## src/rtl/div_bus_pkg.sv

```systemverilog
// div_bus_pkg
// Shared definitions for div_bus_master: FSM state encoding, response
// status codes and the default fin timeout.
package div_bus_pkg;

  // state    | meaning
  // ---------+---------------------------------------------------------
  // IDLE     | ready for a host request
  // START    | begin_div strobe, in_bus = 0
  // SEND_HI  | in_bus = dividend[15:8]
  // SEND_LO  | in_bus = dividend[7:0]
  // SEND_DIV | in_bus = divisor
  // WAIT_FIN | counting cycles until fin (quotient) or timeout
  // GET_REM  | capture remainder from out_bus
  // RESP     | response held until resp_ready
  typedef enum logic [2:0] {
    S_IDLE     = 3'd0,
    S_START    = 3'd1,
    S_SEND_HI  = 3'd2,
    S_SEND_LO  = 3'd3,
    S_SEND_DIV = 3'd4,
    S_WAIT_FIN = 3'd5,
    S_GET_REM  = 3'd6,
    S_RESP     = 3'd7
  } state_t;

  localparam logic [1:0] ST_OK   = 2'b00;
  localparam logic [1:0] ST_DIV0 = 2'b01;
  localparam logic [1:0] ST_OVF  = 2'b10;
  localparam logic [1:0] ST_TMO  = 2'b11;

  localparam int TIMEOUT_DEFAULT = 64;

endpackage

```

## src/rtl/div_bus_master.sv

```systemverilog
// div_bus_master
// Host-side bus master for an external byte-serial divider. A request
// (16-bit dividend, 8-bit divisor) is screened for divide-by-zero and
// quotient overflow, then sent as a start strobe followed by three bytes.
// The divider answers with fin + quotient, then the remainder on the next
// cycle. The result is returned through a valid/ready response port.
//
// Ports
//   clk, rst              clock, asynchronous active-high reset
//   req_valid/req_ready   request handshake; dividend, divisor sampled on accept
//   begin_div, in_bus     start strobe and byte bus to the divider
//   fin, out_bus          done strobe and result bus from the divider
//   resp_valid/resp_ready response handshake
//   quotient, remainder   result bytes
//   status                00 ok, 01 div-by-zero, 10 overflow, 11 timeout
module div_bus_master
  import div_bus_pkg::*;
#(
  parameter int TIMEOUT = TIMEOUT_DEFAULT
) (
  input  logic        clk,
  input  logic        rst,
  input  logic        req_valid,
  output logic        req_ready,
  input  logic [15:0] dividend,
  input  logic [7:0]  divisor,
  output logic        begin_div,
  output logic [7:0]  in_bus,
  input  logic        fin,
  input  logic [7:0]  out_bus,
  output logic        resp_valid,
  input  logic        resp_ready,
  output logic [7:0]  quotient,
  output logic [7:0]  remainder,
  output logic [1:0]  status
);

  localparam int CW = (TIMEOUT > 1) ? $clog2(TIMEOUT) : 1;

  state_t        r_state;
  state_t        w_next;
  logic [15:0]   r_dividend;
  logic [7:0]    r_divisor;
  logic [7:0]    r_quot;
  logic [7:0]    r_rem;
  logic [1:0]    r_status;
  logic [CW-1:0] r_cnt;
  logic          w_accept;
  logic          w_tmo;

  assign w_accept = (r_state == S_IDLE) && req_valid;
  assign w_tmo    = (r_cnt == CW'(TIMEOUT - 1));

  always_ff @(posedge clk or posedge rst) begin
    if (rst) r_state <= S_IDLE;
    else     r_state <= w_next;
  end

  always_comb begin
    w_next = r_state;
    case (r_state)
      S_IDLE: begin
        if (req_valid) begin
          // Screened requests skip the divider entirely.
          if (divisor == 8'd0 || dividend[15:8] >= divisor) w_next = S_RESP;
          else                                              w_next = S_START;
        end
      end
      S_START:    w_next = S_SEND_HI;
      S_SEND_HI:  w_next = S_SEND_LO;
      S_SEND_LO:  w_next = S_SEND_DIV;
      S_SEND_DIV: w_next = S_WAIT_FIN;
      S_WAIT_FIN: begin
        // fin wins over timeout on the last counted cycle.
        if (fin)        w_next = S_GET_REM;
        else if (w_tmo) w_next = S_RESP;
      end
      S_GET_REM:  w_next = S_RESP;
      S_RESP:     if (resp_ready) w_next = S_IDLE;
      default:    w_next = S_IDLE;
    endcase
  end

  always_ff @(posedge clk or posedge rst) begin
    if (rst) begin
      r_dividend <= '0;
      r_divisor  <= '0;
      r_quot     <= '0;
      r_rem      <= '0;
      r_status   <= ST_OK;
      r_cnt      <= '0;
    end else begin
      r_cnt <= (r_state == S_WAIT_FIN) ? r_cnt + 1'b1 : '0;
      if (w_accept) begin
        r_dividend <= dividend;
        r_divisor  <= divisor;
        r_quot     <= '0;
        r_rem      <= '0;
        if (divisor == 8'd0)               r_status <= ST_DIV0;
        else if (dividend[15:8] >= divisor) r_status <= ST_OVF;
        else                               r_status <= ST_OK;
      end
      if (r_state == S_WAIT_FIN) begin
        if (fin)        r_quot   <= out_bus;
        else if (w_tmo) r_status <= ST_TMO;
      end
      if (r_state == S_GET_REM) r_rem <= out_bus;
    end
  end

  always_comb begin
    in_bus = 8'd0;
    case (r_state)
      S_SEND_HI:  in_bus = r_dividend[15:8];
      S_SEND_LO:  in_bus = r_dividend[7:0];
      S_SEND_DIV: in_bus = r_divisor;
      default:    in_bus = 8'd0;
    endcase
  end

  assign req_ready  = (r_state == S_IDLE);
  assign begin_div  = (r_state == S_START);
  assign resp_valid = (r_state == S_RESP);
  assign quotient   = r_quot;
  assign remainder  = r_rem;
  assign status     = r_status;

endmodule

```

## config.mk

```make
export PLATFORM = asap7
export DESIGN_NAME = div_bus_master
export DESIGN_NICKNAME = d
export VERILOG_FILES = /design/src/rtl/div_bus_pkg.sv /design/src/rtl/div_bus_master.sv
export SDC_FILE = /design/constraint.sdc
export NUM_CORES = 1
export LEC_CHECK = 0
export BUFFER_PORTS_ARGS = -buffer_cell BUFx2_ASAP7_75t_R
export CAP_MARGIN = 5
export CORE_ASPECT_RATIO = 1.1
export CORE_MARGIN = 1
export CORE_UTILIZATION = 43
export CORNER = WC
export CTS_CLUSTER_DIAMETER = 5
export DETAILED_ROUTE_END_ITERATION = 6
export GPL_ROUTABILITY_DRIVEN = 0
export GPL_TIMING_DRIVEN = 1
export PLACE_DENSITY = 0.66
export SLEW_MARGIN = 20
export SYNTH_ARGS = -nofsm -noshare
export SYNTH_HDL_FRONTEND = slang
export SYNTH_SLANG_ARGS = --single-unit
```

## constraint.sdc

```tcl
# times in ps, capacitances in fF
create_clock -name clk -period 695 [get_ports clk]
set_clock_uncertainty 20 [all_clocks]
set_input_delay 34.75 -clock clk [delete_from_list [all_inputs] [get_ports clk]]
set_output_delay 34.75 -clock clk [all_outputs]
set_load 2 [all_outputs]
```

==> flow_results.org, run 1 <==
** Run status
- Status :: finished, final reports clean

** Synth
- List of most frequent post-synthesis cells :: DFFASRHQNx1_ASAP7_75t_R, INVx1_ASAP7_75t_R, OA21x2_ASAP7_75t_R
- Yosys top cell area share :: 48.4%
- Share of synthesized cell area in full adder, half adder and majority cells :: 0.328%
- Average cell area after synthesis :: 0.148 sq um
- By area the synthesized netlist is led by DFFASRHQNx1_ASAP7_75t_R, OA21x2_ASAP7_75t_R, NAND2x1_ASAP7_75t_R, INVx1_ASAP7_75t_R, AO32x1_ASAP7_75t_R.
- Summing the sequential cell areas from Yosys gives 48.4% of the chip area.
- Yosys warnings :: 1
- Summing every instance area after synthesis gives 40.0 sq um.
- Summing the areas of all compound-gate instances in the mapped netlist gives 25.6% of the synthesized area.
- Counting every instance in the synthesized netlist gives 271.
- Among all flip-flop cells after synthesis, the most frequent one is DFFASRHQNx1_ASAP7_75t_R.
- For this run, asynchronously set or reset flops after synthesis account for 100%.
- Of the total synthesized cell area, the portion taken by AND, OR, NAND and NOR gates is 12.7%.
- Counting flops and latches in the post-synthesis netlist gives 51.
- The synthesized design spends more area on one cell type than any other, namely DFFASRHQNx1_ASAP7_75t_R.
- By area, the combinational part of the netlist is dominated by compound AO/OA/AOI/OAI gates.
- Cell with the most instances after synthesis :: DFFASRHQNx1_ASAP7_75t_R
- The synthesized netlist devotes 1.20% of its cell area to XOR and XNOR gates.
- Library cells used by synthesis :: 33

** Final layout
- Compared with the post-synthesis result, the final layout area differs by 34.8%.
- The repair_antennas step left the layout with diodes totalling 0.
- Final layout net count :: 494
- Number of non-filler instances in the completed layout :: 532
- Number of inserted filler cells in the final layout :: 506
- The multi-input combinational cells in the finished layout cover a total of 15.9 sq um.
- Of the cells placed in the final design, the portion with a size suffix greater than 1 is 48.0%.
- Cells fill 59.1% of the core in the end.
- In the final layout, flip-flops and latches occupy 19.3 sq um.

** CTS
- In this run the clock root is driven by a BUFx2_ASAP7_75t_R.
- CTS tree :: done
- H-tree levels :: 2
- Post-cts repair resize count :: 0
- Clock latency on the worst-skew pair :: 88 ps
- For this design, the sink count on the clock tree is 51.
- After clock tree synthesis, the clock-pin slew on the worst setup and hold paths is 73 ps.
- Clk buf depth :: 2
- CTS buffer count :: 5

** Route
- Drt wl/cell :: 1.59 um
- For this run, design rule violations remaining after detail routing come to 0.
- Detail Route M4 WL :: 70 um
- DRT Wirelength :: 844 um
- Detailed routing placed a total of 412 um of wire on M3.
- After detailed routing, the wire length on M2 is 307 um.
- Antenna Violating Nets Remaining :: 0
- The detailed router finished its first iteration with 68 violations.
- Number of vias per cell :: 6.08
- Number of iterations in the first detailed-routing pass :: 3
- Vias after detailed routing :: 3,237

** Power
- The analysis attributes to cell leakage a power of 493 nW.
- Power per Cell Area :: 6510 nW/um^2
- Across the VDD grid, the largest voltage drop is 0.00174 V.

** Die
- Placeable core area :: 91.2 sq um
- For this configuration, the core starts out at a cell density of 43.9%.
- In this run the count of I/O pins placed on the die edge is 66.
- The die is 12.1 um tall.
- Number of core rows :: 37
- Overall die width :: 11.2 um
- Die Outline Area :: 136 sq um

** Setup path
- Category of the critical setup timing path :: reg2out
- Arrival time worst endpoint :: 550 ps
- Kind of capture point of the worst setup path :: output pin
- Along the worst path, the maximum fanout reaches 18.
- STA classifies the critical path startpoint as a flop.
- At the worst endpoint, the required time is 640 ps.

** STA
- Setup repair after global routing left no endpoint under its margin.
- Final hold violation count :: 0
- Shortest period the worst path allows :: 605 ps
- Ratio of final minimum period to clock period :: 87.1%
- Final number of max-transition violations :: 0
- Max transition margin :: 26.6%
- Timing-limited maximum frequency :: 1650 MHz
- Setup violations remaining at the end of the flow were counted as 0.
- Transition time at the pin with the least slew margin :: 235 ps
- Total negative slack :: 0 ps

** Placement
- Number of cells after detailed placement :: 433
- During placement, the flow inserted port buffers numbering 65.
- The HPWL after detailed placement is 572 um.

** Flow run
- Across the run, the number of max-cap violations was 0.

** GRT
- Total gr overflow :: 0
- Global router's overall resource usage :: 7.63%
- Maximum number of pins on one net before global-route repair :: 35
- The number of global-route vias before repair came to 2,926.
- The first global-routing pass estimated 1350 um of wire.

** Min path
- Class of the tightest hold or removal check :: in2async
==> logic make-up after synthesis <==
family                     Yosys count
AOI/OAI and AO/OA                   88
adders and majority gates            1
buffers and inverters               73
and+or+nand+nor                     54
other                                1
xor gates and xnor gates             3
DFF                                 51
==> worst max-delay path: stages, from the launching register on <==
cell and delay (ps):
DFFASRHQNx1_ASAP7_75t_R 184, INVx1_ASAP7_75t_R 62, NAND2x1_ASAP7_75t_R 85, OAI22x1_ASAP7_75t_R 37, AO32x1_ASAP7_75t_R 55, BUFx2_ASAP7_75t_R 37
==> routing by layer <==
metal  GRT usage [%]  vias to the layer above  share of wire (%)
M1                 -                     1231                  -
M2              17.3                     1763                 36
M3              14.8                      194                 49
M4              1.92                       49                8.3
M5              3.58                        0                6.2
M6                 0                        0                  0
M7                 0                        -                  0
==> where the power goes <==
group	internal [mW]	total (mW)	switching (mW)	leakage, nW
sequential	0.111	0.138	0.0272	126
clock	0.0120	0.0342	0.0222	11.8
combinational	0.0965	0.179	0.0820	355
==> sequential cells by signal, indices dropped and copies added, names as in the netlist <==
register / flops
r_dividend: 16
remainder: 8
r_state: 3
status: 2
quotient: 8
r_divisor: 8
r_cnt: 6
==> cells in the final DEF (no fill, tap or decap), types with 4 or more instances in the layout <==
cell type                count
AND3x1_ASAP7_75t_R           6
AO22x1_ASAP7_75t_R           4
AO32x1_ASAP7_75t_R          16
BUFx2_ASAP7_75t_R          162
DFFASRHQNx1_ASAP7_75t_R     51
INVx1_ASAP7_75t_R           42
NAND2x1_ASAP7_75t_R         23
OA21x2_ASAP7_75t_R          36
OAI21x1_ASAP7_75t_R          9
OAI22x1_ASAP7_75t_R         10
OR3x1_ASAP7_75t_R           11
TIEHIx1_ASAP7_75t_R         51
==> final cells by class <==
type / instances / share of cell area, %
well taps: 74 / 4.00
multi-input cells: 146 / 29.5
inverters: 44 / 3.71
clock buffers: 6 / 1.05
flip-flops and latches: 51 / 35.9
clock inverters: 2 / 0.325
tie cells: 51 / 4.14
repair buffers: 158 / 21.4
==> per-stage QoR <==
stage | instance area (sq um) | power (mW) | worst slack [ps] | hold slack, ps
floorplan | 42.2 | 0.289 | 269 | 29.6
global placement | 46.5 | 0.304 | 189 | 56.9
detailed placement | 46.5 | 0.306 | 185 | 57.1
CTS | 52.7 | 0.350 | 89.2 | 0.0850
global route | 53.9 | 0.365 | 66.3 | 0.128
finish | 53.9 | 0.351 | 89.8 | 6.00
==> path summary, 6_finish.rpt <==
| path | startpoint | to | slack (ps) | depth (start not counted) |
|---|---|---|---|---|
| hold / removal | rst | quotient[4]$_DFF_PP0_ | 6 | 4 |
| max in group asynchronous | rst | r_dividend[14]$_DFFE_PP0P_ | 457 | 5 |
| setup / recovery | r_state[2]$_DFFE_PP0P_ | in_bus[5] | 90 | 5 |
| hold reg to reg | quotient[7]$_DFF_PP0_ | quotient[7]$_DFF_PP0_ | 77 | 2 |
| setup reg to reg | r_state[2]$_DFFE_PP0P_ | r_dividend[9]$_DFFE_PP0P_ | 146 | 6 |
| min in group clk | resp_ready | r_state[2]$_DFFE_PP0P_ | 7 | 5 |
==> timing repair <==
item,in CTS,in global routing
hold buffers,74,17
hold endpoints to repair,67,21
setup buffers,0,0
Note: power is estimated with default switching activity, not from simulation.
==> run 2, diff against run 1 <==
ABC_AREA = 1   (was not set)
==> flow_results.org, run 2 <==
** Route
- The number of vias in the routed layout was 3,135 (-3.2%).
- The total wire length is 836 um (-0.95%).
- The number of optimization iterations in the first detailed-route pass is 4 (+1).
- Drt wl/cell :: 1.49 um (-6.2%)
- The number of remaining DRC errors came to 0 (unchanged).
- The initial DRC count was 57 (-16%).
- The mean number of vias per cell was 5.58 (-8.3%).
- Antenna Violating Nets Remaining :: 0 (unchanged)

** Synth
- The total standard cell area after synthesis came to 40.3 sq um (+0.73%).
- Library cells used by synthesis :: 29 (-12%)
- Cell taking the most area after synthesis :: DFFASRHQNx1_ASAP7_75t_R
- The number of warning messages in the yosys log is 1 (unchanged).
- Sequential-to-total area share from yosys stat :: 48.0% (-0.35 points)
- Cell with the most instances after synthesis :: INVx1_ASAP7_75t_R
- List of most frequent post-synthesis cells :: INVx1_ASAP7_75t_R, DFFASRHQNx1_ASAP7_75t_R, NOR2x1_ASAP7_75t_R
- In the synthesized netlist the dominant register cell turns out to be DFFASRHQNx1_ASAP7_75t_R.
- Average cell area after synthesis :: 0.144 sq um (-2.5%)
- The post-synthesis instance total is 280 (+3.3%).
- Top cells by area, synth :: DFFASRHQNx1_ASAP7_75t_R, NOR2x1_ASAP7_75t_R, INVx1_ASAP7_75t_R, AO21x1_ASAP7_75t_R, AND3x1_ASAP7_75t_R
- The area share of the largest cell type after synthesis was 48.0% (-0.35 points).
- The count of state elements after synthesis came to 51 (unchanged).
- The fraction of registers with async set/reset came to 100% (unchanged).

** Die
- The number of standard-cell rows in the floorplan came to 37 (unchanged).
- The initial core utilization came to 43.9% (+0.061 points).
- Overall die width :: 11.2 um (+0.29%)
- The I/O pin count came to 66 (unchanged).
- The placeable core region was 91.7 sq um (+0.59%).
- Die Outline Area :: 136 sq um (+0.60%)
- The vertical extent of the die was 12.1 um (+0.31%).

** CTS
- Root Buffer :: BUFx2_ASAP7_75t_R
- TritonCTS built the clock tree.
- CTS buffer count :: 5 (unchanged)
- The latest clock arrival within the worst-skew pair was 84 ps (-4 ps).
- H-tree levels :: 2 (unchanged)
- Clk buf depth :: 2 (unchanged)
- The count of clock tree sinks was 51 (unchanged).
- Post-cts repair resize count :: 0 (unchanged)
- Clock Pin Slew Worst Setup and Hold Paths :: 67 ps (-6 ps)

** GRT
- Total gr overflow :: 0 (unchanged)
- The total track usage came to 7.60% (-0.034 points).
- The largest net degree at the start of global routing was 53 (+51%).
- The first-pass GRT wire length was 1340 um (-0.37%).
- The number of global-route vias before repair was 3,038 (+3.8%).

** Final layout
- Cell area after layout :: 55.7 sq um (+3.3%)
- Area growth from synthesis to final layout :: 38.3%
- Final layout net count :: 524 (+6.1%)
- Ant diodes :: 0 (unchanged)
- Leaving out fill and tap cells, the most frequent cells in the layout are BUFx2_ASAP7_75t_R, INVx1_ASAP7_75t_R, DFFASRHQNx1_ASAP7_75t_R, TIEHIx1_ASAP7_75t_R, NOR2x1_ASAP7_75t_R.
- Leaving out fill and tap cells, the most frequent cell in the layout is BUFx2_ASAP7_75t_R.
- More flip-flops sit in one register than any other, and that register is r_dividend.
- The flip-flop count of the largest register, all copies and words added was 16 (unchanged).
- The share of final-layout standard cells stronger than drive strength 1 is 40.8% (-7.3 points).

** Run status
- The run finished with clean final reports.

** Setup path
- The most critical setup path has its startpoint at r_state[2]$_DFFE_PP0P_.
- STA classifies the critical path endpoint as an output pin.
- Reg-to-Reg Start :: r_state[2]$_DFFE_PP0P_
- The depth of the worst register-to-register path came to 3 (-3).
- The required time at the endpoint of the critical path came to 640 ps (about the same).
- By startpoint and endpoint, the worst setup path is classified as reg2out.
- Kind of start point of the critical path :: flop
- The largest driver fanout on the critical path was 13 (-5).
- The endpoint arrival time on the critical path was 473 ps (-78 ps).

** Flow run
- Reported max-cap violation count :: 0 (unchanged)

** Power
- IR drop worst, VDD :: 0.00174 V (about the same)
- Power per Cell Area :: 5820 nW/um^2 (-11%)
- The leakage power summed over all cells is 499 nW (+1.1%).

** STA
- Setup repair after global routing missed its margin :: no
- The final number of max-transition violations was 0 (unchanged).
- Shortest period the worst path allows :: 527 ps (-77.8 ps)
- The count of endpoints failing hold in the final timing report was 0 (unchanged).
- The headroom to the max-slew limit came to 40.3% (+14 points).
- The final sum of negative setup slack came to 0 ps (unchanged).
- Finish-stage setup viols :: 0 (unchanged)
- Ratio of final minimum period to clock period :: 75.9% (-11 points)
- The actual slew at the worst max-slew pin is 191 ps (-43.7 ps).
- The fmax was 1900 MHz (+15%).

** Placement
- The quantity of I/O buffers inserted on ports was 65 (unchanged).
- Placed Instance Area :: 48.2 sq um (+3.6%)
- Final HPWL DP :: 590 um (+3.0%)

** Min path
- The tightest min-delay check is of the in2async type.
==> run 2: cell count changes in the layout (fill, tap and decap cells not counted), sizes merged, moves of 4 or more <==
cell   change
NOR2      +33
OA21      -36
AO221      +6
AND3      +13
AO21      +24
OAI22      -8
OR3       -11
INV       +22
AO22      +13
AOI21      +4
NAND2     -12
AO32      -16
==> run 2: per-layer routing <==
metal / routed length, um / part of all wire (%) / vias to the layer above / global-route usage (%)
M7: 0 / 0 / - / 0
M6: 0 / 0 / 0 / 0
M5: 40 / 4.8 / 0 / 2.65
M4: 55 / 6.6 / 47 / 2.30
M3: 428 / 51 / 138 / 16.2
M2: 310 / 37 / 1691 / 15.9
M1: - / - / 1259 / -
==> run 2: cells by family after synthesis <==
kind of cell               after synthesis  share of synthesized area (%)
adders and majority gates                2                          0.652
other                                    1                          0.109
AOI/OAI and AO/OA                       68                           19.7
DFF                                     51                           48.0
and+or+nand+nor                         77                           18.9
xor gates and xnor gates                 5                           1.99
buffers and inverters                   76                           10.6
==> run 2: stage by stage <==
| step | setup slack (ps) | util [%] | total power [mW] | instances | hold slack [ps] |
|---|---|---|---|---|---|
| 2_1_floorplan | 314 | - | 0.249 | 330 | 21.4 |
| 3_3_place_gp | 230 | 52.5 | 0.280 | 462 | 51.4 |
| 3_5_place_dp | 221 | 52.5 | 0.282 | 462 | 51.9 |
| 4_1_cts | 166 | 59.2 | 0.324 | 543 | 0.0795 |
| 5_1_grt | 144 | 60.7 | 0.338 | 562 | 0.291 |
| 6_report | 168 | 60.7 | 0.324 | 562 | 3.47 |
==> run 2: power breakdown <==
part	total (mW)	internal, mW	switching, mW
Sequential	0.129	0.108	0.0214
Clock	0.0347	0.0144	0.0203
Combinational	0.160	0.0812	0.0783
Total	0.324	0.203	0.120
==> run 2: path summary, 6_finish.rpt <==
path                                              end  slack, ps
max reg2reg                  remainder[0]$_DFFE_PP0P_        212
min reg2reg                  remainder[2]$_DFFE_PP0P_         78
max in group asynchronous    r_divisor[6]$_DFFE_PP0P_        466
min                             quotient[0]$_DFF_PP0_          3
min in group clk           r_dividend[14]$_DFFE_PP0P_          6
max                                         in_bus[2]        168
==> run 2: cell type report <==
cell class / count / area (sq um)
fill: 513 / 36.0
sequential: 51 / 19.3
multi-input combinational: 152 / 16.6
timing repair buffer: 158 / 11.5
inverter: 68 / 3.03
tie: 51 / 2.23
tap: 74 / 2.16
clock buffer: 8 / 0.787
==> run 2: worst max-delay path, cell delays in order, from the launching register on <==
cell	delay [ps]
DFFASRHQNx1_ASAP7_75t_R	166
INVx2_ASAP7_75t_R	52
AND3x1_ASAP7_75t_R	76
AO221x1_ASAP7_75t_R	57
BUFx2_ASAP7_75t_R	35
==> run 2: repair_timing <==
| action | in CTS | in global routing |
|---|---|---|
| hold buffers | 73 | 19 |
| setup buffers | 0 | 0 |
| hold endpoints to repair | 68 | 27 |
==> run 3, diff against run 2 <==
clock period = 500 ps   (was 695 ps; I/O delays follow)
==> flow_results.org, run 3 (synthesized netlist as in run 2, its figures left out) <==
** STA
- Final number of max-transition violations :: 0 (unchanged)
- The count of endpoints failing hold in the final timing report was 0 (unchanged).
- The final sum of negative setup slack came to 0 ps (unchanged).
- Setup repair after global routing missed its margin :: no
- Subtracting the final worst setup slack from the clock period gives 468 ps.
- Final hold slack :: 7.77 ps (+4.29 ps)
- Ratio of final minimum period to clock period :: 93.7%
- The headroom to the max-slew limit came to 49.4% (+9.1 points).
- Transition time at the pin with the least slew margin :: 162 ps (-29.0 ps)
- The number of failing setup endpoints in the final timing report was 0 (unchanged).
- Timing would allow up to 2140 MHz.

** Run status
- Status :: finished, final reports clean

** Power
- The clock network fraction of total power was 9.4% (-1.3 points).
- The leakage power summed over all cells was 535 nW (+7.2%).
- Pwr Total :: 491 uW (+52%)
- The power share of the sequential group is 36.1% (-3.8 points).
- The power density over the cells is 8500 nW/um^2 (+46%).
- Logic pwr share :: 54.4% (+5.0 points)
- IR drop worst, VDD :: 0.00263 V (+51%)
- Sw frac :: 36.9% (-0.11 points)
- Power Internal :: 309 uW (+52%)
- Switching power of the nets :: 181 uW (+51%)

** Route
- The number of vias in the routed layout is 3,286 (+4.8%).
- The total wire length was 856 um (+2.4%).
- DRC violation count after routing :: 0 (unchanged)
- Number of vias per cell :: 5.57 (-0.16%)
- Antenna Violating Nets Remaining :: 0 (unchanged)
- The initial DRC count was 82 (+44%).
- Drt wl/cell :: 1.45 um (-2.5%)
- Number of iterations in the first detailed-routing pass :: 4 (unchanged)

** Setup path
- CP peak stage delay :: 134 ps (-32 ps)
- Data required time at the worst endpoint :: 541 ps (-99 ps)
- Category of the critical setup timing path :: reg2reg
- The slowest stage of the critical path belongs to the cell DFFASRHQNx1_ASAP7_75t_R.
- Kind of capture point of the worst setup path :: flop
- The most numerous cell type found on the critical path is BUFx2_ASAP7_75t_R.
- Arrival time worst endpoint :: 509 ps (+37 ps)
- The largest driver fanout on the critical path is 28 (+15).
- STA classifies the critical path startpoint as a flop.
- Cells traversed along the worst timing path :: BUFx2, AND2x4, AND3x4, BUFx6f, NOR2x1, AO21x1, BUFx2

** Final layout
- Number of flip-flops under the largest register name :: 16 (unchanged)
- Final layout net count :: 552 (+5.3%)
- The fill cell instance count of the final layout was 503 (-1.9%).
- Cell area after layout :: 57.8 sq um (+3.7%)
- Final core utilization :: 63.0% (+2.3 points)
- The share of final-layout standard cells stronger than drive strength 1 is 44.0% (+3.2 points).
- Area growth from synthesis to final layout :: 43.4%
- Ant diodes :: 0 (unchanged)
- Highest-count cells in the layout ignoring fill and taps :: BUFx2_ASAP7_75t_R, INVx1_ASAP7_75t_R, DFFASRHQNx1_ASAP7_75t_R, TIEHIx1_ASAP7_75t_R, NOR2x1_ASAP7_75t_R
- More flip-flops sit in one register than any other, and that register is r_dividend.
- Leaving out fill and tap cells, the most frequent cell in the layout is BUFx2_ASAP7_75t_R.

** Die
- The number of standard-cell rows in the floorplan is 37 (unchanged).
- The placeable core region is 91.7 sq um (unchanged).
- Height of the die :: 12.1 um (unchanged)
- Initial core utilization :: 43.9% (unchanged)
- Number of ports placed on the die boundary :: 66 (unchanged)
- Overall die width :: 11.2 um (unchanged)
- The die footprint came to 136 sq um (unchanged).

** CTS
- CTS sink cnt :: 51 (unchanged)
- TritonCTS built the clock tree.
- Clock Pin Slew Worst Setup and Hold Paths :: 67 ps (about the same)
- CTS buffer count :: 5 (unchanged)
- The post-cts gate resize count came to 0 (unchanged).
- Clk buf depth :: 2 (unchanged)
- Clock latency on the worst-skew pair :: 91 ps (+7 ps)
- The root buffer cell chosen for the clock tree is BUFx2_ASAP7_75t_R.
- H-tree levels :: 2 (unchanged)

** Placement
- Placed Instance Area :: 48.4 sq um (+0.48%)
- The HPWL after detailed placement was 593 um (+0.53%).
- The quantity of I/O buffers inserted on ports is 65 (unchanged).

** GRT
- After global routing, the most crowded layer is M3.
- The total congestion overflow came to 0 (unchanged).
- Maximum number of pins on one net before global-route repair :: 29 (-45%)
- The global-route track usage on M4 was 2.45% (+0.15 points).
- The total track usage came to 7.91% (+0.31 points).
- Global routing usage on M3 :: 16.5% (+0.36 points)
- M2 layer usage reported by global route :: 16.4% (+0.46 points)
- The first-pass GRT wire length came to 1410 um (+4.9%).
- The number of global-route vias before repair came to 3,157 (+3.9%).

** Min path
- Class of the tightest hold or removal check :: in2reg

** Flow run
- Reported max-cap violation count :: 0 (unchanged)
==> run 3: cell count changes in the layout (fill, tap and decap cells not counted) <==
| cell | previous run | this run |
|---|---|---|
| BUFx6f_ASAP7_75t_R | 0 | 1 |
| INVx4_ASAP7_75t_R | 0 | 1 |
| BUFx8_ASAP7_75t_R | 2 | 1 |
| INVx5_ASAP7_75t_R | 0 | 1 |
| BUFx3_ASAP7_75t_R | 0 | 2 |
| BUFx2_ASAP7_75t_R | 164 | 188 |
==> run 3: worst max-delay path: cells and delay by family, from the launching register on <==
kind                   cells  cell delay, ps
AND/OR/NAND/NOR            3             122
AO/OA/AOI/OAI              1              25
buffers and inverters      3             138
flip-flops                 1             134
==> run 3: repair_timing <==
| action | CTS | global route |
|---|---|---|
| endpoints found under the hold margin | 69 | 8 |
| hold buffers | 103 | 10 |
| setup endpoints to repair | 0 | 8 |
| setup buffers | 0 | 5 |
==> run 3: metal layers <==
metal | up-vias | wire, um
M1 | 1315 | -
M2 | 1751 | 311
M3 | 169 | 431
M4 | 51 | 64
M5 | 0 | 49
M6 | 0 | 0
M7 | - | 0
==> run 3: area by class of cell <==
class                   count  area (sq um)  area share, %
clock inverters             2         0.190          0.328
well taps                  74          2.16           3.74
clock buffers               6         0.539          0.934
repair buffers            186          13.7           23.6
flip-flops and latches     51          19.3           33.5
tie cells                  51          2.23           3.86
multi-input cells         152          16.6           28.8
inverters                  68          3.03           5.25
==> run 3: power groups by stage <==
stage | logic [mW] | clock network [mW] | registers, mW
after CTS | 0.254 | 0.0470 | 0.179
after global placement | 0.209 | 0 | 0.182
after global routing | 0.282 | 0.0503 | 0.180
final | 0.267 | 0.0462 | 0.177
after floorplan | 0.168 | 0 | 0.177
after detailed placement | 0.211 | 0 | 0.182
==> run 3: final timing paths <==
check,start,to,slack [ps],cells after the start
max in group asynchronous,rst,r_dividend[4]$_DFFE_PP0P_,360,6
min in group asynchronous,rst,r_cnt[0]$_DFF_PP0_,27,6
worst min register to register,quotient[2]$_DFF_PP0_,quotient[2]$_DFF_PP0_,78,2
worst min-delay path,dividend[11],status[1]$_DFF_PP0_,8,6
worst max register to register,r_state[1]$_DFFE_PP0P_,r_dividend[10]$_DFFE_PP0P_,32,7
worst max-delay path,r_state[1]$_DFFE_PP0P_,r_dividend[10]$_DFFE_PP0P_,32,7
==> run 3: per-stage QoR <==
stage	instances	worst slack, ps
2_1_floorplan	330	119
3_3_place_gp	464	88.2
3_5_place_dp	464	84.3
4_1_cts	575	11.5
5_1_grt	590	12.8
6_report	590	31.7
